### config.mk
export PLATFORM = ihp-sg13g2
export DESIGN_NAME = mem_arbiter
export DESIGN_NICKNAME = d
export VERILOG_FILES = /design/src/rtl/mem_arbiter.sv
export SDC_FILE = /design/constraint.sdc
export NUM_CORES = 1
export LEC_CHECK = 0
export BUFFER_PORTS_ARGS = -buffer_cell sg13g2_buf_4
export CORE_ASPECT_RATIO = 1.4
export CORE_MARGIN = 20
export CORE_UTILIZATION = 35
export DETAILED_ROUTE_END_ITERATION = 8
export GPL_ROUTABILITY_DRIVEN = 1
export GPL_TIMING_DRIVEN = 0
export MAX_ROUTING_LAYER = Metal4
export PLACE_DENSITY = 0.66
export REMOVE_ABC_BUFFERS = 1
export SYNTH_ARGS = -nofsm -noshare
export SYNTH_HDL_FRONTEND = slang
export SYNTH_SLANG_ARGS = --single-unit
### constraint.sdc
create_clock -name clk -period 1.6 [get_ports clk]
set_input_delay 0.16 -clock clk [delete_from_list [all_inputs] [get_ports clk]]
set_output_delay 0.16 -clock clk [all_outputs]
set_load 0.01 [all_outputs]
### src/rtl/mem_arbiter.sv
// mem_arbiter: N-port arbiter in front of a single-outstanding memory port.
//
// Picks one requester at a time (fixed priority or round-robin), registers
// its command and holds it on the mem_* outputs until mem_resp, then
// pulses that port's req_resp. Between transactions the block always spends
// one IDLE cycle.
//
// Ports:
//   clk, rst          clock and synchronous active-high reset
//   req_read/write    per-port request strobes (NUM_PORTS bits)
//   req_addr/wdata/mbe per-port packed command fields, port i at [i*W +: W]
//   req_resp          per-port one-cycle completion pulse
//   req_rdata         read data, broadcast (mirrors mem_rdata)
//   mem_*             downstream command/response interface
//
// States:
//   IDLE | no transaction outstanding; grant sampled at next edge
//   BUSY | one command held on mem_*, waiting for mem_resp
module mem_arbiter #(
  parameter int NUM_PORTS = 2,
  parameter int ADDR_W    = 32,
  parameter int DATA_W    = 32,
  parameter int MODE      = 0
) (
  input  logic                            clk,
  input  logic                            rst,
  input  logic [NUM_PORTS-1:0]            req_read,
  input  logic [NUM_PORTS-1:0]            req_write,
  input  logic [NUM_PORTS*ADDR_W-1:0]     req_addr,
  input  logic [NUM_PORTS*DATA_W-1:0]     req_wdata,
  input  logic [NUM_PORTS*(DATA_W/8)-1:0] req_mbe,
  output logic [NUM_PORTS-1:0]            req_resp,
  output logic [DATA_W-1:0]               req_rdata,
  output logic                            mem_read,
  output logic                            mem_write,
  output logic [ADDR_W-1:0]               mem_addr,
  output logic [DATA_W-1:0]               mem_wdata,
  output logic [DATA_W/8-1:0]             mem_mbe,
  input  logic                            mem_resp,
  input  logic [DATA_W-1:0]               mem_rdata
);

  localparam int MBE_W = DATA_W / 8;
  localparam int GW    = $clog2(NUM_PORTS);

  typedef enum logic {IDLE, BUSY} state_t;

  state_t               state_q, state_d;
  logic [GW-1:0]        grant_q;
  logic [GW-1:0]        last_grant_q;
  logic [GW-1:0]        pick;
  logic                 pick_valid;
  logic [NUM_PORTS-1:0] req_any;

  assign req_rdata = mem_rdata;

  // Grant selection. Loops run from lowest to highest priority so the last
  // match written is the winner.
  always_comb begin
    int idx;
    idx        = 0;
    req_any    = req_read | req_write;
    pick       = '0;
    pick_valid = 1'b0;
    if (MODE == 0) begin
      for (int i = NUM_PORTS - 1; i >= 0; i--) begin
        if (req_any[i]) begin
          pick       = GW'(i);
          pick_valid = 1'b1;
        end
      end
    end else begin
      // k = NUM_PORTS lands on last_grant itself: lowest priority.
      for (int k = NUM_PORTS; k >= 1; k--) begin
        idx = (int'(last_grant_q) + k) % NUM_PORTS;
        if (req_any[idx]) begin
          pick       = GW'(idx);
          pick_valid = 1'b1;
        end
      end
    end
  end

  always_ff @(posedge clk) begin
    if (rst) state_q <= IDLE;
    else     state_q <= state_d;
  end

  always_comb begin
    state_d  = state_q;
    req_resp = '0;
    case (state_q)
      IDLE: if (pick_valid) state_d = BUSY;
      BUSY: begin
        if (mem_resp) begin
          state_d = IDLE;
          if (!rst) req_resp[grant_q] = 1'b1;
        end
      end
      default: state_d = IDLE;
    endcase
  end

  always_ff @(posedge clk) begin
    if (rst) begin
      grant_q      <= '0;
      last_grant_q <= GW'(NUM_PORTS - 1);
      mem_read     <= 1'b0;
      mem_write    <= 1'b0;
      mem_addr     <= '0;
      mem_wdata    <= '0;
      mem_mbe      <= '0;
    end else begin
      case (state_q)
        IDLE: begin
          if (pick_valid) begin
            grant_q      <= pick;
            last_grant_q <= pick;
            // write wins when a port raises both strobes
            mem_write    <= req_write[pick];
            mem_read     <= req_read[pick] & ~req_write[pick];
            mem_addr     <= req_addr[int'(pick)*ADDR_W +: ADDR_W];
            mem_wdata    <= req_wdata[int'(pick)*DATA_W +: DATA_W];
            mem_mbe      <= req_mbe[int'(pick)*MBE_W +: MBE_W];
          end
        end
        BUSY: begin
          if (mem_resp) begin
            mem_read  <= 1'b0;
            mem_write <= 1'b0;
          end
        end
        default: begin
          mem_read  <= 1'b0;
          mem_write <= 1'b0;
        end
      endcase
    end
  end

endmodule

### ihp-sg13g2_excerpts/config.mk
# Some lines of ihp-sg13g2/config.mk
# A value set with ?= is a default, which the design's own settings replace.
export DONT_USE_CELLS += \
sg13g2_lgcp_1 \
sg13g2_sighold \
sg13g2_slgcp_1 \
sg13g2_dfrbp_2
export CORE_MARGIN ?= 17.5
export PLACE_DENSITY ?= 0.65
export MIN_ROUTING_LAYER    ?= Metal2
export MAX_ROUTING_LAYER    ?= Metal5
### ihp-sg13g2_excerpts/tech.lef
# Some lines of ihp-sg13g2/lef/sg13g2_tech.lef
LAYER Metal2
  TYPE ROUTING ;
  DIRECTION VERTICAL ;
  PITCH 0.48 ;
  WIDTH 0.20 ;
END Metal2
LAYER Metal3
  TYPE ROUTING ;
  DIRECTION HORIZONTAL ;
  PITCH 0.42 ;
  WIDTH 0.20 ;
END Metal3
LAYER Metal4
  TYPE ROUTING ;
  DIRECTION VERTICAL ;
  PITCH 0.48 ;
  WIDTH 0.20 ;
END Metal4
LAYER Metal5
  TYPE ROUTING ;
  DIRECTION HORIZONTAL ;
  PITCH 0.42 ;
  WIDTH 0.20 ;
END Metal5
# Some lines of ihp-sg13g2/lef/sg13g2_stdcell.lef
SITE CoreSite
  CLASS CORE ;
  SIZE 0.48 BY 3.78 ;
END CoreSite
### ihp-sg13g2_excerpts/setRC.tcl
# Some lines of ihp-sg13g2/setRC.tcl
# Resistance in kohm and capacitance in pF, per um of wire. Final timing uses extracted values instead.
set_layer_rc -layer Metal2 -resistance 2.53519E-03 -capacitance 1.69121E-04
set_layer_rc -layer Metal3 -resistance 1.54329E-03 -capacitance 1.82832E-04
set_layer_rc -layer Metal4 -resistance 6.31424E-04 -capacitance 1.66454E-04
set_layer_rc -layer Metal5 -resistance 6.84051E-04 -capacitance 8.57431E-05
set_wire_rc -signal -resistance 2.07259E-03 -capacitance 1.73072E-04
set_wire_rc -clock -resistance 2.48603E-03 -capacitance 1.44812E-04
### ihp-sg13g2_excerpts/cells.lib
/* An excerpt, not the whole library; the values are those that the flow read. It holds, for a
   selection of cell families, the type with the most instances after synthesis of the first run.
   Some cells of the worst setup path after synthesis of the first run are included. Delay tables
   are given for some arcs of that path. Where several tables fit an arc's edges, the slowest sets
   its delay; tables that set no delay on this path are left out. The other tables are samples, cut
   to their first index points. Other cells, attributes and tables are omitted. */
/* ihp-sg13g2/lib/sg13g2_stdcell_typ_1p20V_25C.lib */
library (sg13g2_stdcell_typ_1p20V_25C) {
  delay_model : table_lookup;
  capacitive_load_unit (1,pf);
  leakage_power_unit : "1pW";
  time_unit : "1ns";
  voltage_unit : "1V";
  nom_temperature : 25;
  nom_voltage : 1.2;
  operating_conditions (sg13g2_stdcell_typ_1p20V_25C) {
    process : 1;
    temperature : 25;
    voltage : 1.2;
  }
  power_lut_template (POWER_7x7ds1) {
    variable_1 : input_transition_time;
    variable_2 : total_output_net_capacitance;
  }
  lu_table_template (TIMING_DELAY_7x7ds1) {
    variable_1 : input_net_transition;
    variable_2 : total_output_net_capacitance;
  }
  power_lut_template (passive_POWER_7x1ds1) {
    variable_1 : input_transition_time;
  }
  cell (sg13g2_a21oi_1) {
    area : 9.072;
    cell_leakage_power : 114.477;
    pin (Y) {
      direction : "output";
      function : "!((A1*A2)+B1)";
      internal_power () {
        related_pin : "B1";
        rise_power (POWER_7x7ds1) {
          index_1 ("0.0186, 0.0966");
          index_2 ("0.001, 0.0234");
          values ( \
            "0.00220478, 0.00264468", \
            "0.00214634, 0.00240001" \
          );
        }
      }
    }
    pin (A1) {
      direction : "input";
      capacitance : 0.00301392;
    }
    pin (A2) {
      direction : "input";
      capacitance : 0.00304949;
    }
    pin (B1) {
      direction : "input";
      capacitance : 0.00287829;
    }
  }
  cell (sg13g2_a21oi_2) {
    area : 14.5152;
    pin (Y) {
      direction : "output";
      function : "!((A1*A2)+B1)";
      timing () {
        related_pin : "B1";
        timing_sense : negative_unate;
        timing_type : combinational;
        when : "(A1 * !A2)";
        cell_fall (TIMING_DELAY_7x7ds1) {
          index_1 ("0.0186, 0.0966, 0.174, 0.3294, 0.6408, 1.263, 2.5074");
          index_2 ("0.001, 0.0468, 0.078, 0.1296, 0.216, 0.36, 0.6");
          values ( \
            "0.0200406, 0.0739098, 0.108519, 0.165749, 0.261548, 0.421173, 0.687107", \
            "0.0394624, 0.119988, 0.157618, 0.216028, 0.3119, 0.471491, 0.737727", \
            "0.0497939, 0.154382, 0.198627, 0.262377, 0.360806, 0.520725, 0.786384", \
            "0.0622819, 0.205823, 0.262563, 0.340039, 0.450943, 0.616969, 0.883554", \
            "0.0789811, 0.281389, 0.358929, 0.461097, 0.599113, 0.792207, 1.0768", \
            "0.099006, 0.385669, 0.496649, 0.637281, 0.824483, 1.07112, 1.41148", \
            "0.121856, 0.518817, 0.680443, 0.886036, 1.14591, 1.48727, 1.9311" \
          );
        }
      }
    }
    pin (A1) {
      direction : "input";
      capacitance : 0.00581304;
    }
    pin (A2) {
      direction : "input";
      capacitance : 0.00608028;
    }
    pin (B1) {
      direction : "input";
      capacitance : 0.00564011;
    }
  }
  cell (sg13g2_buf_1) {
    area : 7.2576;
    cell_leakage_power : 110.317;
    pin (X) {
      direction : "output";
      function : "A";
    }
    pin (A) {
      direction : "input";
      capacitance : 0.00226339;
    }
  }
  cell (sg13g2_buf_16) {
    area : 45.36;
    pin (X) {
      direction : "output";
      function : "A";
      timing () {
        related_pin : "A";
        timing_sense : positive_unate;
        timing_type : combinational;
        cell_rise (TIMING_DELAY_7x7ds1) {
          index_1 ("0.0186, 0.0966, 0.174, 0.3294, 0.6408, 1.263, 2.5074");
          index_2 ("0.001, 0.3744, 0.624, 1.0368, 1.728, 2.88, 4.8");
          values ( \
            "0.0559696, 0.129942, 0.174003, 0.246122, 0.366899, 0.567565, 0.901839", \
            "0.09361, 0.168776, 0.212744, 0.284899, 0.405533, 0.606663, 0.940961", \
            "0.118026, 0.195208, 0.238981, 0.311206, 0.431669, 0.632459, 0.966917", \
            "0.153532, 0.234971, 0.278392, 0.350112, 0.470125, 0.670778, 1.00496", \
            "0.20233, 0.294003, 0.336776, 0.408536, 0.527923, 0.72739, 1.06152", \
            "0.267844, 0.375442, 0.419163, 0.490642, 0.60992, 0.808407, 1.14129", \
            "0.357741, 0.487835, 0.534002, 0.609052, 0.728364, 0.926306, 1.25873" \
          );
        }
      }
    }
    pin (A) {
      direction : "input";
      capacitance : 0.0170499;
    }
  }
  cell (sg13g2_dfrbpq_1) {
    area : 48.9888;
    cell_leakage_power : 510.516;
    pin (Q) {
      direction : "output";
      function : "IQ";
    }
    pin (CLK) {
      direction : "input";
      capacitance : 0.00276968;
      internal_power () {
        rise_power (passive_POWER_7x1ds1) {
          index_1 ("0.0186, 0.0966");
          values ( \
            "0.0110468, 0.0106605" \
          );
        }
      }
    }
    pin (D) {
      direction : "input";
      capacitance : 0.00141962;
    }
    pin (RESET_B) {
      direction : "input";
      capacitance : 0.00508666;
    }
    ff (IQ,IQN) {
      clear : "RESET_B'";
      clocked_on : "CLK";
      next_state : "D";
    }
  }
  cell (sg13g2_nand2_1) {
    area : 7.2576;
    cell_leakage_power : 81.2456;
    pin (Y) {
      direction : "output";
      function : "!(A*B)";
    }
    pin (A) {
      direction : "input";
      capacitance : 0.00288593;
    }
    pin (B) {
      direction : "input";
      capacitance : 0.00297812;
    }
  }
  cell (sg13g2_o21ai_1) {
    area : 9.072;
    cell_leakage_power : 126.64;
    pin (Y) {
      direction : "output";
      function : "!((A1+A2)*B1)";
    }
    pin (A1) {
      direction : "input";
      capacitance : 0.00337155;
    }
    pin (A2) {
      direction : "input";
      capacitance : 0.0033406;
    }
    pin (B1) {
      direction : "input";
      capacitance : 0.00320963;
    }
  }
}
The excerpt's cells in the synthesized netlist of the first run
{ "synth_cell_usage": {"columns": ["cell_type", "count", "area_um2"], "rows": [
  ["a21oi_1", 99, 898.1],
  ["dfrbpq_1", 72, 3527.2],
  ["o21ai_1", 72, 653.2],
  ["nand2_1", 71, 515.3],
  ["buf_1", 49, 355.6],
  ["a21oi_2", 40, 580.6],
  ["buf_16", 3, 136.1],
  ["types not in the excerpt (11)", 37, 402.8],
  ["total", 443, 7068.9]
]} }

Cell delays on the worst setup path before layout of the first run
Ideal clock, no wire load.
{ "synth_path_start": {"kind": "input to register", "port_arrival_ns": 0.1600} }
{ "synth_path_arcs": {"columns": ["cell_type", "pins", "edges", "in_slew_ns", "output_load_pF", "cell_delay_ns", "t_out_ns"], "rows": [
  ["or2_1", "A to X", "fall to fall", 0.0000, 0.0120, 0.1174, 0.2774],
  ["o21ai_1", "A1 to Y", "fall to rise", 0.0537, 0.0039, 0.0999, 0.3773],
  ["buf_4", "A to X", "rise to rise", 0.0782, 0.0376, 0.1330, 0.5103],
  ["buf_16", "A to X", "rise to rise", 0.0556, 0.0583, 0.0853, 0.5956],
  ["buf_16", "A to X", "rise to rise", 0.0299, 0.0578, 0.0727, 0.6683],
  ["a21oi_2", "B1 to Y", "rise to fall", 0.0287, 0.0060, 0.0288, 0.6972],
  ["a21oi_2", "A2 to Y", "fall to rise", 0.0433, 0.0014, 0.0609, 0.7581]
]} }
{ "synth_path_end": {"arrival_ns": 0.7581, "required_ns": 1.4778, "slack_ns": 0.7197} }

==> flow_metrics.env, run 1 <==
export IMPL_start_util_pct=36.39
export IMPL_min_period_ns=1.445
export IMPL_setup_viol=0
export IMPL_drv_cap=0
export IMPL_drv_fanout=1
export IMPL_synthesis_area_sq_mm=0.007069
export IMPL_h_tree_depth=4
export IMPL_outcome="finished, violations left"
export IMPL_top_layer_used="Metal4"
export IMPL_cellPowerDensity_mw_per_mm2=502.9
export IMPL_dr_wl_metal4_microns=879
export IMPL_yosysUniqueCellTypes=18
export IMPL_io_buffers=214
export IMPL_min_path_type="in -> reg"
export IMPL_post_route_period_util_pct=90.32
export IMPL_violations="max-fanout violations"
export IMPL_dr_pass1_iters=4
export IMPL_drtIter0Drc=173
export IMPL_yosysSeqAreaShare_pct=49.90
export IMPL_synthFlopType="dfrbpq_1"
export IMPL_vias=4074
export IMPL_ys_seq_elements=72
export IMPL_max_freq_mhz=692.0
export IMPL_cts_repair_resized=0
export IMPL_finalWirelength_microns=23870
export IMPL_area_growth_pct=57.93
export IMPL_grt_use_total_pct=13.51
export IMPL_path_class="reg -> reg"
export IMPL_root_buffer="buf_8"
export IMPL_wire_per_inst_microns=32.26
export IMPL_dpl_hpwl_microns=19980
export IMPL_rr_worst_depth=8
export IMPL_place_congestion=0.7257
export IMPL_critPathMaxFanout=8
export IMPL_grt_pass1_wl_microns=34400
export IMPL_grt_pass1_vias=4391
export IMPL_holdPathStages=3
export IMPL_synthTopCellsByCount="a21oi_1, dfrbpq_1, o21ai_1, nand2_1, buf_1"
export IMPL_whs_ns=0.02718
export IMPL_final_util_pct=57.47
export IMPL_num_io_pins=279
export IMPL_yosys_area_top_type="dfrbpq_1"
export IMPL_via_per_inst=5.505
export IMPL_rows=43
export IMPL_numCtsBuffers=17
export IMPL_die_h_microns=208.2
export IMPL_taps=0
export IMPL_postRouteAntennaNets=0
export IMPL_antenna_found_initial=0
export IMPL_grt_max_degree=17
export IMPL_cts_tree="done"
export IMPL_antenna_cells=0
export IMPL_crit_chain="inv_1 > o21ai_1 > buf_1 > buf_1 > buf_1 > buf_1 > a21oi_1 > a21oi_1"
export IMPL_total_power_mw=5.615
export IMPL_worstMarginPinSlew_ns=0.2558
export IMPL_critPathLaunchType="flip-flop"
export IMPL_crit_required_ns=1.78
export IMPL_coreArea_sq_mm=0.01943
export IMPL_synth_most_common_cell="a21oi_1"
export IMPL_irDropWorstVdd_v=0.007358
export IMPL_fin_setup_tns_ns=0
export IMPL_clk_latency_ns=0.30
export IMPL_cp_end_kind="flip-flop"
export IMPL_worstPathArrival_ns=1.62
export IMPL_syn_inst=443
export IMPL_clockBufferDepth=2
export IMPL_layout_drive_gt1_share_pct=36.76
export IMPL_final_nets=909
export IMPL_yosysWarnings=1
export IMPL_yosys_top_cells_area="dfrbpq_1, a21oi_1, o21ai_1"
export IMPL_die_x_microns=160.1
export IMPL_hold_viol=0
export IMPL_fp_dieArea_sq_mm=0.03333
export IMPL_cp_slowest_stage_delay_ns=0.28
export IMPL_slowest_stage="buf_1"
export IMPL_cts_sinks=72
export IMPL_relSlewSlack_pct=89.80
export IMPL_clk_transition_reported_paths_ns=0.03
export IMPL_grt_setup_unrepaired="false"
export IMPL_leakage_nw=612.1
export IMPL_wirelength_metal2_microns=12630
export IMPL_avgSynthCellArea_sq_um=15.96
export IMPL_routed_wl_metal3_microns=10360
export IMPL_clock_skew_ns=0.003716
export IMPL_synth_top_cell_area_share_pct=49.90
export IMPL_cp_common_cell="buf_1"
export IMPL_drcViolationCount=0
export IMPL_grt_overflow=0
export IMPL_slew_viol_final=0
-- path summary, 6_finish.rpt --
kind | endpoint | slack, ns | from
setup / recovery | mem_addr[20] | 0.15 | state_q
hold / removal | mem_addr[5] | 0.03 | req_addr[37]
setup reg to reg | mem_addr[20] | 0.15 | state_q
hold reg to reg | mem_write | 0.32 | mem_write
-- cell families (layout without fill, tap and decap cells) --
kind of cell / count (synthesis) / after routing / share of synthesized area, %
and+or+nand+nor: 84 / 84 / 8.855
buffers and inverters: 74 / 300 / 10.83
AOI/OAI and AO/OA: 212 / 212 / 30.31
other: 1 / 72 / 0.1027
DFF: 72 / 72 / 49.90
-- metal layers --
metal,GRT usage (%),vias to the layer above
Metal3,14.96,94
Metal2,24.64,1903
Metal5,-,-
Metal4,0.4300,0
Metal1,-,2077
-- sequential cells by signal, summed over array words and instances (netlist names) --
name / count
grant_q: 1
mem_addr: 32
mem_mbe: 4
mem_read: 1
mem_wdata: 32
mem_write: 1
state_q: 1
-- cells in the final DEF, fill, tap and decap left out --
cell type      synthesis  final
buf_1                 49     56
a21oi_1               99     99
a22oi_1                1      1
buf_4                  8    214
inv_1                  3     11
or2_1                  3      3
tiehi                  1     72
nand2_1               71     71
inv_2                  1      1
a21oi_2               40     40
dlygate4sd3_1          0      1
o21ai_1               72     72
buf_8                  3      1
dfrbpq_1              72     72
buf_16                 3     16
nor2_1                 6      6
nand3b_1               1      1
nor3_1                 3      3
-- stage by stage --
stage	std cells	setup slack, ns	area (sq um)
final	740	0.1548	11160
after detailed placement	714	0.006507	10350
after floorplan	444	-1.063	6842
after CTS	739	0.1381	11150
after global routing	740	0.02128	11160
after global placement	658	-2.416	9948
-- where the power goes --
group | internal (mW) | switching [mW] | total (mW)
clock | 1.51 | 0.644 | 2.15
sequential | 2.62 | 0.0592 | 2.68
combinational | 0.410 | 0.366 | 0.776
-- final cells by class --
type	count	area (sq um)
Tie cell	72	522.5
Inverter	4	23.59
Multi-Input combinational cell	296	2769
Sequential cell	72	3527
Clock buffer	17	749.3
Clock inverter	8	43.55
Timing Repair Buffer	271	3529
Fill cell	1069	8263
-- worst max-delay path: cells and delay by family (launching register included) --
family,cells,cell delay [ns]
AOI/OAI and AO/OA,3,0.22
DFF,1,0.22
buffers and inverters,5,0.90
-- what timing repair did --
item	CTS	global route
hold endpoints to repair	0	2
hold buffers	0	1
setup buffers	0	0
Note: power is estimated with default switching activity, not from simulation.
==> run 2: changes to the inputs <==
--- a/config.mk
+++ b/config.mk
@@ -14,6 +14,7 @@
 export GPL_TIMING_DRIVEN = 0
 export MAX_ROUTING_LAYER = Metal4
 export PLACE_DENSITY = 0.66
+export RECOVER_POWER = 50
 export REMOVE_ABC_BUFFERS = 1
 export SYNTH_ARGS = -nofsm -noshare
 export SYNTH_HDL_FRONTEND = slang
==> run 2 against run 1 <==
Net effect: the flow still finishes with violations (max-fanout violations); clock power about the same; die area unchanged; fmax down 0.84%; final cell count unchanged.
==> flow_metrics.env, run 2 (synthesis gave the netlist of run 1 again) <==
export IMPL_outcome="finished, violations left"
export IMPL_violations="max-fanout violations"
export IMPL_postRouteAntennaNets=0
export IMPL_power_switching_share_pct=19.14
export IMPL_hold_viol=0
export IMPL_final_common_cell="buf_4"
export IMPL_relSlewSlack_pct=89.71
export IMPL_cts_sinks=72
export IMPL_numCtsBuffers=17
export IMPL_clk_latency_ns=0.30
export IMPL_cp_common_cell="buf_1"
export IMPL_max_freq_mhz=686.2
export IMPL_vias=4075
export IMPL_dpl_hpwl_microns=19980
export IMPL_whs_ns=0.02726
export IMPL_cp_slowest_stage_delay_ns=0.27
export IMPL_clockBufferDepth=2
export IMPL_top_layer_used="Metal4"
export IMPL_antenna_found_initial=0
export IMPL_final_nets=909
export IMPL_path_class="reg -> reg"
export IMPL_crit_buf_inv=5
export IMPL_finalWirelength_microns=23880
export IMPL_fin_setup_tns_ns=0
export IMPL_dr_wl_metal4_microns=737
export IMPL_min_path_type="in -> reg"
export IMPL_grt_setup_unrepaired="false"
export IMPL_cts_setup_buffers=0
export IMPL_slew_viol_final=0
export IMPL_finalNonFillerCells=740
export IMPL_cp_end_kind="flip-flop"
export IMPL_rows=43
export IMPL_setup_viol=0
export IMPL_n_fill_cell=1100
export IMPL_worst_slack_ns=0.1427
export IMPL_io_buffers=214
export IMPL_via_per_inst=5.507
export IMPL_grt_max_degree=17
export IMPL_root_buffer="buf_8"
export IMPL_combinationalPowerShare_pct=13.0
export IMPL_drtIter0Drc=153
export IMPL_drcViolationCount=0
export IMPL_worstMarginPinSlew_ns=0.2579
export IMPL_intPower_mw=4.486
export IMPL_crit_chain="inv_1 > o21ai_1 > buf_1 > buf_1 > buf_1 > buf_1 > a21oi_1 > a21oi_1"
export IMPL_seq_area_sq_mm=0.003527
export IMPL_multiInputGateArea_sq_mm=0.002769
export IMPL_netSwitchingPower_mw=1.062
export IMPL_hold_buffers=0
export IMPL_final_cell_mix="buf_4, a21oi_1, buf_1"
export IMPL_worstPathArrival_ns=1.63
export IMPL_coreArea_sq_mm=0.01943
export IMPL_wirelength_metal2_microns=12740
export IMPL_grt_pass1_vias=4391
export IMPL_cts_tree="done"
export IMPL_antenna_cells=0
export IMPL_drv_cap=0
export IMPL_top_regs="mem_addr x32, mem_wdata x32, mem_mbe x4"
export IMPL_cts_repair_resized=0
export IMPL_placed_area_sq_mm=0.01035
export IMPL_num_io_pins=279
export IMPL_grt_overflow=0
export IMPL_sequentialPowerShare_pct=48.2
export IMPL_drv_fanout=1
export IMPL_routed_wl_metal3_microns=10400
export IMPL_grt_pass1_wl_microns=34400
export IMPL_dr_pass1_iters=4
export IMPL_layout_drive_gt1_share_pct=29.32
export IMPL_critPathMaxFanout=8
export IMPL_crit_required_ns=1.77
export IMPL_final_util_pct=56.01
export IMPL_cellPowerDensity_mw_per_mm2=509.9
export IMPL_place_congestion=0.7257
export IMPL_postLayoutCellArea_sq_mm=0.01088
export IMPL_grt_use_total_pct=13.51
export IMPL_leakage_nw=615.9
export IMPL_h_tree_depth=4
export IMPL_area_growth_pct=53.93
export IMPL_total_power_mw=5.549
export IMPL_post_route_period_util_pct=91.08
export IMPL_wire_per_inst_microns=32.27
export IMPL_p_clk_share_pct=38.8
export IMPL_taps=0
export IMPL_place_ws_ns=0.006507
export IMPL_clk_transition_reported_paths_ns=0.03
export IMPL_start_util_pct=36.39
export IMPL_critPathTopFamily="buffers and inverters"
export IMPL_fp_dieArea_sq_mm=0.03333
export IMPL_critPathLaunchType="flip-flop"
export IMPL_min_period_ns=1.457
export IMPL_irDropWorstVdd_v=0.007523
export IMPL_clock_skew_ns=0.003728
export IMPL_die_h_microns=208.2
export IMPL_slowest_stage="buf_1"
export IMPL_placed_cells=714
export IMPL_die_x_microns=160.1
==> run 2: changes by cell type in the layout (fill, tap and decap cells not counted) <==
cell and change:
buf_4 -55, buf_1 +39, dlygate4sd2_1 +16
==> run 2: layout make-up <==
class / instances / area share, %
sequential: 72 / 32.42
timing repair buffer: 271 / 29.83
multi-input combinational: 296 / 25.45
clock buffer: 17 / 6.887
tie: 72 / 4.802
clock inverter: 8 / 0.4002
inverter: 4 / 0.2168
==> run 2: final timing paths <==
check | start | end | slack [ns] | depth (start not counted)
worst max-delay path | state_q | mem_addr[20] | 0.14 | 8
worst min-delay path | req_addr[37] | mem_addr[5] | 0.03 | 3
worst max register to register | state_q | mem_addr[20] | 0.14 | 8
worst min register to register | mem_write | mem_write | 0.32 | 2
==> run 2: power groups by stage <==
stage          registers (mW)  logic, mW  clock network [mW]
2_1_floorplan            2.72      0.295                   0
3_3_place_gp             2.70      0.843                   0
3_5_place_dp             2.70      0.779                   0
4_1_cts                  2.68      0.782                2.19
5_1_grt                  2.69      0.789                2.27
6_report                 2.68      0.719                2.15
==> run 2: worst reg2reg max path, delay by kind of cell (launching register included) <==
kind,cells,stage delay (ns)
buf+inv,5,0.91
flops,1,0.22
compound gates,3,0.22
==> run 2: per-layer routing <==
| layer | up-vias | track usage [%] |
|---|---|---|
| Metal5 | - | - |
| Metal4 | 0 | 0.4300 |
| Metal3 | 83 | 14.96 |
| Metal2 | 1916 | 24.64 |
| Metal1 | 2076 | - |
